--- src/rtl/cpu_pkg.sv ---
// Shared CPU types: datapath widths, WB result-select encoding and
// the decoded control bundle latched into the EX->WB register.
package cpu_pkg;

  localparam int WIDTH = 32;
  localparam int RADDR = 5;

  // Register-file write-data source in WB.
  typedef enum logic [1:0] {
    RS_LO   = 2'b00,
    RS_GPIO = 2'b01,
    RS_MFLO = 2'b10,
    RS_MFHI = 2'b11
  } regsel_t;

  typedef struct packed {
    logic             regwrite;
    regsel_t          regsel;
    logic             enhilo;
    logic             gpio_we;
    logic [RADDR-1:0] waddr;
  } wb_ctrl_t;

endpackage

--- src/rtl/sync2.sv ---
// Parameterised-width two-flop synchroniser with async active-high reset.
// Ports: clk, rst, i_d (async input), o_q (synchronised, 2-cycle latency).
module sync2 #(
  parameter int W = 32
) (
  input  logic         clk,
  input  logic         rst,
  input  logic [W-1:0] i_d,
  output logic [W-1:0] o_q
);

  logic [W-1:0] r_meta;
  logic [W-1:0] r_sync;

  always_ff @(posedge clk or posedge rst) begin
    if (rst) begin
      r_meta <= '0;
      r_sync <= '0;
    end else begin
      r_meta <= i_d;
      r_sync <= r_meta;
    end
  end

  assign o_q = r_sync;

endmodule

--- src/rtl/writeback_stage.sv ---
// EX->WB pipeline register plus commit: register-file write port,
// architectural HI/LO, GPIO output register and gpio_in synchroniser.
// Inputs : clk, rst, ex_* (decoded EX slot), gpio_in, stall, flush.
// Outputs: wb_we/wb_waddr/wb_wdata (regfile port), wb_valid,
//          hi_q, lo_q, gpio_out.
module writeback_stage #(
  parameter int WIDTH = cpu_pkg::WIDTH,
  parameter int RADDR = cpu_pkg::RADDR
) (
  input  logic             clk,
  input  logic             rst,
  input  logic             ex_valid,
  input  logic             ex_regwrite,
  input  logic [1:0]       ex_regsel,
  input  logic             ex_enhilo,
  input  logic             ex_gpio_we,
  input  logic [RADDR-1:0] ex_waddr,
  input  logic [WIDTH-1:0] ex_alu_lo,
  input  logic [WIDTH-1:0] ex_alu_hi,
  input  logic [WIDTH-1:0] ex_rt_data,
  input  logic [WIDTH-1:0] gpio_in,
  input  logic             stall,
  input  logic             flush,
  output logic             wb_we,
  output logic [RADDR-1:0] wb_waddr,
  output logic [WIDTH-1:0] wb_wdata,
  output logic             wb_valid,
  output logic [WIDTH-1:0] hi_q,
  output logic [WIDTH-1:0] lo_q,
  output logic [WIDTH-1:0] gpio_out
);

  import cpu_pkg::*;

  wb_ctrl_t         w_ex_ctrl;
  wb_ctrl_t         r_ctrl;
  logic             r_valid;
  logic [WIDTH-1:0] r_alu_lo;
  logic [WIDTH-1:0] r_alu_hi;
  logic [WIDTH-1:0] r_rt_data;

  logic [WIDTH-1:0] r_hi;
  logic [WIDTH-1:0] r_lo;
  logic [WIDTH-1:0] r_gpio_out;

  logic [WIDTH-1:0] w_gpio_sync;
  logic             w_commit;
  logic [WIDTH-1:0] w_wdata;

  sync2 #(
    .W (WIDTH)
  ) u_gpio_sync (
    .clk (clk),
    .rst (rst),
    .i_d (gpio_in),
    .o_q (w_gpio_sync)
  );

  always_comb begin
    w_ex_ctrl          = '0;
    w_ex_ctrl.regwrite = ex_regwrite;
    w_ex_ctrl.regsel   = regsel_t'(ex_regsel);
    w_ex_ctrl.enhilo   = ex_enhilo;
    w_ex_ctrl.gpio_we  = ex_gpio_we;
    w_ex_ctrl.waddr    = ex_waddr;
  end

  // Flush beats stall: a flushed slot must never commit later.
  always_ff @(posedge clk or posedge rst) begin
    if (rst) begin
      r_valid   <= 1'b0;
      r_ctrl    <= '0;
      r_alu_lo  <= '0;
      r_alu_hi  <= '0;
      r_rt_data <= '0;
    end else if (flush) begin
      r_valid <= 1'b0;
    end else if (!stall) begin
      r_valid   <= ex_valid;
      r_ctrl    <= w_ex_ctrl;
      r_alu_lo  <= ex_alu_lo;
      r_alu_hi  <= ex_alu_hi;
      r_rt_data <= ex_rt_data;
    end
  end

  assign w_commit = r_valid & ~stall;

  // HI/LO and GPIO change at the edge closing the commit cycle, so a
  // following mfhi/mflo in WB already sees the new value.
  always_ff @(posedge clk or posedge rst) begin
    if (rst) begin
      r_hi       <= '0;
      r_lo       <= '0;
      r_gpio_out <= '0;
    end else begin
      if (w_commit && r_ctrl.enhilo) begin
        r_hi <= r_alu_hi;
        r_lo <= r_alu_lo;
      end
      if (w_commit && r_ctrl.gpio_we) begin
        r_gpio_out <= r_rt_data;
      end
    end
  end

  always_comb begin
    w_wdata = r_alu_lo;
    unique case (r_ctrl.regsel)
      RS_LO:   w_wdata = r_alu_lo;
      RS_GPIO: w_wdata = w_gpio_sync;
      RS_MFLO: w_wdata = r_lo;
      RS_MFHI: w_wdata = r_hi;
      default: w_wdata = r_alu_lo;
    endcase
  end

  // $0 is hardwired zero; never present a write to it.
  assign wb_we    = w_commit & r_ctrl.regwrite & (r_ctrl.waddr != '0);
  assign wb_waddr = r_ctrl.waddr;
  assign wb_wdata = w_wdata;
  assign wb_valid = r_valid;
  assign hi_q     = r_hi;
  assign lo_q     = r_lo;
  assign gpio_out = r_gpio_out;

endmodule

--- config.mk ---
export PLATFORM = asap7
export DESIGN_NAME = writeback_stage
export DESIGN_NICKNAME = d
export VERILOG_FILES = /design/src/rtl/cpu_pkg.sv /design/src/rtl/sync2.sv /design/src/rtl/writeback_stage.sv
export SDC_FILE = /design/constraint.sdc
export NUM_CORES = 1
export LEC_CHECK = 0
export ABC_AREA = 1
export ABC_CLOCK_PERIOD_IN_PS = 575
export CAP_MARGIN = 20
export CORE_AREA = 1 1 26.6 16.6
export CORNER = BC
export CTS_CLUSTER_SIZE = 16
export DETAILED_ROUTE_END_ITERATION = 16
export DIE_AREA = 0 0 27.6 17.6
export DONT_BUFFER_PORTS = 1
export GPL_TIMING_DRIVEN = 0
export MAX_ROUTING_LAYER = M5
export PLACE_DENSITY = 0.67
export RECOVER_POWER = 25
export SYNTH_ARGS = -nofsm -noshare
export SYNTH_HDL_FRONTEND = slang
export SYNTH_SLANG_ARGS = --single-unit
export TNS_END_PERCENT = 50
--- constraint.sdc ---
# times in ps, capacitances in fF
create_clock -name clk -period 575 [get_ports clk]
set_input_delay 57.5 -clock clk [delete_from_list [all_inputs] [get_ports clk]]
set_output_delay 57.5 -clock clk [all_outputs]
set_load 5 [all_outputs]
==> impl_metrics.tcl, run 1 <==
set metrics [dict create \
    run_status "complete, but fails checks" \
    violations "max-capacitance violations, max-slew violations" \
    cts_buffer_depth 3 \
    cts_sinks 267 \
    htreeDepth 1 \
    start_kind "primary input" \
    setup_violations 0 \
    r2r_end "lo_q[24]" \
    numCtsBuffers 20 \
    start_util 0.494 \
    die_w_um 27.6 \
    dp_hpwl_mm 3.35 \
    drt.antenna.violating_nets 0 \
    insertedDiodeCount 0 \
    hold_slack_ps 2.08 \
    yosysTopAreaCell "DFFASRHQNx1" \
    coreArea_um2 393 \
    rr_startpoint "wb_valid" \
    min_path_type "in2reg" \
    fin_nets 1920 \
    min_from "ex_rt_data[13]" \
    io_pins 278 \
    die_h_um 17.6 \
    synth_top_area_frac 0.521 \
    wl_per_cell_um 2.35 \
    vias 12900 \
    period_minus_slack_ps 309 \
    maxCapViolations 1 \
    drt_iter0_drc 287 \
    clk_pin_slew_ps 13 \
    final_cells 1920 \
    dieArea_um2 486 \
    drive_gt1_frac 0.211 \
    syn_area_um2 194 \
    slew-limit-headroom -0.0560 \
    grt_overflow 0 \
    fin_util 0.601 \
    rrSetupSlack_ps 407 \
    ys_top_cells_by_area "DFFASRHQNx1 (52%), NOR2x1 (9.1%), NAND3x1 (7.9%)" \
    drt_wl_total_mm 4.52 \
    synth_cell_types 22 \
    post_synth.cell_area_avg_um2 0.158 \
    arrival_ps 389 \
    clock_latency_ps 69 \
    r2r_cells 6 \
    critPathCaptureType "asynchronous set/reset pin" \
    stdcell_area_um2 236 \
    cts_setup_buffers 0 \
    ir_drop_mv 3.11 \
    finClkSkew_ps 6.62 \
    grt_usage 0.145 \
    yosys_warnings 1 \
    grt_pass1_wl_mm 6.72 \
    max_freq_ghz 3.24 \
    min_path_cells 2 \
    hold_viol_final 0 \
    gp_congestion 0.626 \
    drc 0 \
    drt_pass1_iterations 4 \
    viasPerCell 6.72 \
    rsz0062_at_grt "no" \
    numPortBuffers 0 \
    clockRootBuffer "BUFx8" \
    ys_ff_latch 267 \
    dp.cells 1641 \
    cts_tree "built" \
    cts_resized 0 \
    max_slew.worst_pin.slew_ps 338 \
    grt_max_degree 56 \
    cp_max_fo 55 \
    syn_inst 1228 \
    required_ps 655 \
    setup.worst_path.class "in2async" \
    nFillCells 2055 \
    power_density_mw_per_mm2 9380 \
    row_count 57 \
    holdPathEnd "r_rt_data[13]" \
    placed_cell_area_um2 211 \
    slew_violations 55 \
    area_growth_pct 21.5 \
    yosysSeqAreaShare 0.521 \
    fin_crit_sh 0.537 \
    grt_pass1_vias 12000 \
    p_leak_nw 102 \
    holdBufCountCts 229 \
]
==> metrics by stage <==
step                      TNS [ps]  power (mW)  setup WS (ps)
final                            0        2.21            266
after global routing             0        2.28            256
after CTS                        0        2.22            273
after detailed placement         0        1.62            350
after global placement      -32707        1.63           -145
after floorplan                  0        1.54           8.79
==> power by group <==
part / internal (mW) / switching [mW] / leakage (nW) / total, mW
Sequential: 0.785 / 0.162 / 31.1 / 0.947
Clock: 0.310 / 0.251 / 6.39 / 0.561
Combinational: 0.212 / 0.494 / 64.9 / 0.707
==> kinds of logic after synthesis <==
| logic type | after synthesis | share of synthesized area |
|---|---|---|
| compound gates | 204 | 0.107 |
| buf+inv | 320 | 0.103 |
| flops | 267 | 0.521 |
| other cells | 1 | 0.000225 |
| simple gates | 436 | 0.269 |
==> how the worst max path moves through the flow <==
stage                   start                     end  slack (ps)
floorplan                 rst             gpio_out[0]           9
global placement          rst            r_alu_lo[14]        -145
detailed placement  r_ctrl[7]            wb_wdata[20]         350
CTS                 r_ctrl[7]            wb_wdata[21]         273
global route              rst  u_gpio_sync.r_meta[14]         256
finish                    rst     u_gpio_sync.o_q[15]         266
==> Yosys cell counts, drive strengths merged <==
library cell	instances
DFFASRHQN	267
INV	236
NOR2	204
AO21	106
OAI21	97
NAND3	96
NOR3	96
BUF	84
NAND2	36
AND2	3
AND3	1
AOI21	1
TIEHI	1
==> layout make-up <==
cell class | instances | area (µm²) | area share
Timing Repair Buffer | 261 | 19.5 | 0.0827
Sequential cell | 267 | 101 | 0.429
Inverter | 236 | 10.4 | 0.0440
Clock inverter | 1 | 0.0875 | 0.000371
Tap cell | 143 | 4.17 | 0.0177
Clock buffer | 21 | 6.30 | 0.0267
Multi-Input combinational cell | 640 | 73.1 | 0.310
Buffer | 84 | 9.64 | 0.0408
Tie cell | 267 | 11.7 | 0.0495
==> critical path, stage by stage <==
cell     delay [ps]
BUFx2            11
INVx1           120
BUFx2            97
BUFx16f          39
==> flip-flops by register name (all words and copies together) (netlist names) <==
name,cells
r_rt_data,32
r_alu_hi,32
wb_valid,1
wb_waddr,5
r_alu_lo,32
gpio_out,32
r_ctrl,5
u_gpio_sync.o_q,32
u_gpio_sync.r_meta,32
lo_q,32
hi_q,32
==> metal layers <==
layer | routed length (µm) | track usage | vias up
M1 | - | - | 4589
M4 | 425 | 0.0329 | 250
M2 | 1760 | 0.267 | 7204
M3 | 2080 | 0.218 | 852
M7 | 0 | - | -
M5 | 253 | 0.0306 | 0
M6 | 0 | - | 0
==> layout by cell type, fill, tap and decap left out, types with 35 or more instances in the layout <==
cell type      n
NOR2x1       203
AO21x1       106
TIEHIx1      267
OAI21x1       97
INVx1        233
BUFx2        292
NAND2x1       35
NOR3x1        96
NAND3x1       96
DFFASRHQNx1  267
Note: power is estimated with default switching activity, not from simulation.
==> inputs of run 2 (changes only) <==
Settings changed: ABC_CLOCK_PERIOD_IN_PS 575 to 260.
Clock period 575 ps to 260 ps, I/O delays scaled along.
==> impl_metrics.tcl, run 2 (synthesis results as in run 1) <==
set metrics [dict create \
    wl_per_cell_um 2.20 \
    violations "max-slew violations" \
    run_status "complete, but fails checks" \
    power_density_mw_per_mm2 19500 \
    required_ps 234 \
    rr_startpoint "wb_valid" \
    maxCapViolations 0 \
    fin_crit_sh 0.978 \
    fin_nets 2258 \
    fin_util 0.666 \
    grt_pass1_vias 12600 \
    start_util 0.494 \
    setup_violations 0 \
    grt_usage 0.149 \
    drt_wl_total_mm 4.97 \
    dp_hpwl_mm 3.34 \
    min_path_type "in2reg" \
    coreArea_um2 393 \
    slew_violations 192 \
    numCtsBuffers 20 \
    switching_share 0.409 \
    viasPerCell 6.45 \
    area_growth_pct 34.8 \
    max_freq_ghz 3.93 \
    critPathCaptureType "output pin" \
    numPortBuffers 0 \
    drive_gt1_frac 0.348 \
    preCtsSetupSlack_ps 68.0 \
    stdcell_area_um2 262 \
    cts_buffer_depth 3 \
    die_h_um 17.6 \
    period_minus_slack_ps 254 \
    final_cell_mix "BUFx2 (630), DFFASRHQNx1 (267), TIEHIx1 (267)" \
    max_slew.worst_pin.slew_ps 404 \
    hold_viol_final 0 \
    drt_pass1_iterations 6 \
    placed_cell_area_um2 211 \
    clockRootBuffer "BUFx8" \
    cts_sinks 267 \
    grt_pass1_wl_mm 6.95 \
    setup.worst_path.class "reg2out" \
    vias 14600 \
    slew-limit-headroom -0.263 \
    layout_setup_ws_ps 5.62 \
    p_sw_mw 2.09 \
    drt.antenna.violating_nets 0 \
    grt_overflow 0 \
    rrSetupSlack_ps 93 \
    final_common_cell "BUFx2" \
    p_int_mw 3.02 \
    nFillCells 1882 \
    rsz0062_at_grt "yes" \
    drt_iter0_drc 256 \
    finClkSkew_ps 6.91 \
    insertedDiodeCount 0 \
    cts_tree "built" \
    clkPwrFrac 0.244 \
    die_w_um 27.6 \
    clock_latency_ps 68 \
    grt_max_degree 97 \
    min_from "flush" \
    power_frac_comb 0.344 \
    pwr-share-seq 0.413 \
    htreeDepth 1 \
    critical_path.startpoint "r_ctrl[7]" \
    io_pins 278 \
    clk_pin_slew_ps 12 \
    gp_congestion 0.631 \
    arrival_ps 228 \
    p_leak_nw 118 \
    ir_drop_mv 7.50 \
    start_kind "flop" \
    row_count 57 \
    drc 0 \
    dieArea_um2 486 \
    cp_max_fo 10 \
]
run 2: critical path, cell delays in order, from the launching register on:
cell and delay [ps]:
DFFASRHQNx1 42, BUFx6f 18, BUFx6f 19, BUFx4f 24
NOR3x1 14, NOR2x1 11, NAND2x1 23
run 2: power by group through the flow:
| stage | Sequential (mW) | Combinational [mW] | Clock, mW |
|---|---|---|---|
| after floorplan | 2.07 | 1.32 | 0 |
| after global placement | 2.13 | 1.45 | 0 |
| after detailed placement | 2.12 | 1.46 | 0 |
| after CTS | 2.09 | 1.64 | 1.25 |
| after global routing | 2.13 | 1.82 | 1.30 |
| final | 2.11 | 1.76 | 1.24 |
run 2: routing by layer:
metal / routed length, µm / part of all wire / global-route usage
M7: 0 / 0 / -
M6: 0 / 0 / -
M5: 260 / 0.052 / 0.0329
M4: 475 / 0.095 / 0.0323
M3: 2410 / 0.48 / 0.224
M2: 1830 / 0.37 / 0.273
run 2: per-stage QoR:
step                      hold slack [ps]  power [mW]  setup TNS [ps]  std cells
final                                3.68        5.11               0       2258
after global routing               -0.251        5.25           -22.1       2258
after CTS                           -23.5        4.98               0       1994
after detailed placement             16.1        3.58               0       1639
after global placement               16.1        3.58            -719       1637
after floorplan                      16.0        3.39               0       1494
run 2: repair_timing:
item,in CTS,in global routing
pin swaps,0,6
hold buffers,333,264
endpoints found under the setup margin,6,22
setup buffers,0,0
endpoints found under the hold margin,222,132
run 2: worst paths after layout:
path	endpoint	depth (start not counted)
worst max-delay path	wb_wdata[29]	6
worst min-delay path	wb_valid	5
worst max register to register	hi_q[16]	6
worst min register to register	u_gpio_sync.o_q[8]	1
max in group asynchronous	u_gpio_sync.o_q[6]	5
min in group asynchronous	gpio_out[10]	5
run 2: layout make-up:
cell class,instances,area [µm²],area share
inverters,236,10.4,0.0396
repair buffers,599,43.7,0.167
well taps,143,4.17,0.0159
clock buffers,21,6.30,0.0240
clock inverters,1,0.0875,0.000334
plain buffers,84,9.81,0.0375
tie cells,267,11.7,0.0446
flip-flops and latches,267,101,0.386
multi-input cells,640,74.6,0.285
==> inputs of run 3 (changes only) <==
Settings changed: BUFFER_PORTS_ARGS set to -buffer_cell BUFx4_ASAP7_75t_R, CAP_MARGIN 20 to 0, DONT_BUFFER_PORTS 1 to unset, PLACE_DENSITY 0.67 to 0.73.
==> impl_metrics.tcl, run 3 (synthesis results as in run 1) <==
set metrics [dict create \
    wl_m4_um 564 \
    drive_gt1_frac 0.386 \
    cts_sinks 267 \
    max_slew.worst_pin.slew_ps 395 \
    ir_drop_mv 8.08 \
    routed-wl-m3_mm 2.39 \
    grt_pass1_vias 14100 \
    setup.worst_path.class "reg2out" \
    grt_usage 0.158 \
    drc 0 \
    period_minus_slack_ps 260 \
    die_h_um 17.6 \
    slew_violations 71 \
    max_freq_ghz 3.84 \
    final_cell_mix "BUFx2 (454), DFFASRHQNx1 (267), TIEHIx1 (267)" \
    placed_cell_area_um2 239 \
    setup_violations 2 \
    maxCapViolations 0 \
    cts_tree "built" \
    viasPerCell 6.33 \
    wl_per_cell_um 2.11 \
    clockRootBuffer "BUFx8" \
    clkPwrFrac 0.218 \
    slew-limit-headroom -0.233 \
    m2_length_mm 1.84 \
    min_path_type "in2reg" \
    fin_nets 2390 \
    dp_hpwl_mm 3.48 \
    start_util 0.494 \
    drt.antenna.violating_nets 0 \
    cp_max_fo 10 \
    cts_buffer_depth 3 \
    numPortBuffers 277 \
    layout_setup_ws_ps -0.304 \
    gp_congestion 0.651 \
    final_common_cell "BUFx2" \
    preCtsSetupSlack_ps 62.1 \
    nFillCells 1800 \
    dp.cells 1917 \
    switching_share 0.384 \
    io_pins 278 \
    rsz0062_at_grt "yes" \
    start_kind "flop" \
    dieArea_um2 486 \
    drt_iter0_drc 311 \
    area_growth_pct 46.8 \
    fin_crit_sh 1.00 \
    p_int_mw 3.50 \
    insertedDiodeCount 0 \
    grt_max_degree 100 \
    row_count 57 \
    clk_pin_slew_ps 12 \
    critPathCaptureType "output pin" \
    finClkSkew_ps 5.81 \
    grt_pass1_wl_mm 7.52 \
    drt_wl_total_mm 5.04 \
    p_sw_mw 2.18 \
    die_w_um 27.6 \
    arrival_ps 234 \
    pwr-share-seq 0.373 \
    hold_slack_ps 1.72 \
    coreArea_um2 393 \
    required_ps 234 \
    clock_latency_ps 67 \
    p_leak_nw 137 \
    power_density_mw_per_mm2 19900 \
    htreeDepth 1 \
    grt_overflow 0 \
    run_status "complete, but fails checks" \
    power_frac_comb 0.409 \
    numCtsBuffers 20 \
    violations "max-slew violations, negative setup slack" \
    vias 15100 \
    hold_viol_final 0 \
    stdcell_area_um2 285 \
    final_cells 2390 \
    drt_pass1_iterations 4 \
]
run 3: cell count changes in the layout (fill, tap and decap cells not counted), moves of 4 or more:
cell	previous run	this run
NAND2x1	15	35
NOR3x1	93	74
BUFx2	630	454
BUFx4f	4	19
NAND2x2	21	1
BUFx3	23	36
NOR3x2	3	22
BUFx4	0	258
BUFx12f	11	27
BUFx6f	15	19
run 3: metal layers:
layer | up-vias | share of wire | GRT usage
M4 | 247 | 0.11 | 0.0303
M6 | 0 | 0 | -
M5 | 0 | 0.049 | 0.0327
M1 | 5508 | - | -
M2 | 8266 | 0.36 | 0.289
M7 | - | 0 | -
M3 | 1112 | 0.47 | 0.243
run 3: repair_timing:
item                                    4_1_cts  5_1_grt
hold buffers                                389       37
setup buffers                                 0       18
gates resized for setup                      17       91
hold endpoints to repair                    185       24
pin swaps                                     1       30
gates cloned                                  0        8
endpoints found under the setup margin       24       32
run 3: cell type report:
class	count	area, µm²	share of cell area
inverters	236	10.5	0.0369
well taps	143	4.17	0.0146
tie cells	267	11.7	0.0409
clock buffers	21	6.30	0.0221
repair buffers	732	63.8	0.224
clock inverters	1	0.0875	0.000307
multi-input cells	640	76.0	0.266
flip-flops and latches	267	101	0.355
plain buffers	83	11.5	0.0404
run 3: final timing paths:
kind	startpoint	end	slack, ps	cells past startpoint
setup / recovery	r_ctrl[7]	wb_wdata[15]	-0.3	7
hold / removal	ex_alu_hi[8]	r_alu_hi[8]	2	4
setup reg to reg	wb_valid	lo_q[17]	90	6
hold reg to reg	u_gpio_sync.r_meta[8]	u_gpio_sync.o_q[8]	26	1
max in group asynchronous	rst	u_gpio_sync.r_meta[21]	25	6
min in group asynchronous	rst	r_rt_data[10]	5	5
run 3: critical path, stage by stage, from the launching register on:
cell	delay, ps
DFFASRHQNx1	42
BUFx6f	18
BUFx12f	16
BUFx12f	15
NOR3x2	17
NOR2x1	10
NAND2x1	7
BUFx4	22
run 3: stage by stage:
stage | TNS [ps] | power (mW) | util
6_report | -0.504 | 5.68 | 0.726
5_1_grt | -60.9 | 5.82 | 0.726
4_1_cts | -4.19 | 5.54 | 0.700
3_5_place_dp | 0 | 4.13 | 0.609
3_3_place_gp | -1393 | 4.12 | 0.607
2_1_floorplan | 0 | 3.39 | -
run 3: power by group through the flow:
stage,sequential [mW],clock (mW),combinational [mW]
CTS,2.10,1.25,2.20
global route,2.13,1.29,2.40
floorplan,2.07,0,1.32
global placement,2.13,0,2.00
finish,2.12,1.24,2.32
detailed placement,2.12,0,2.01
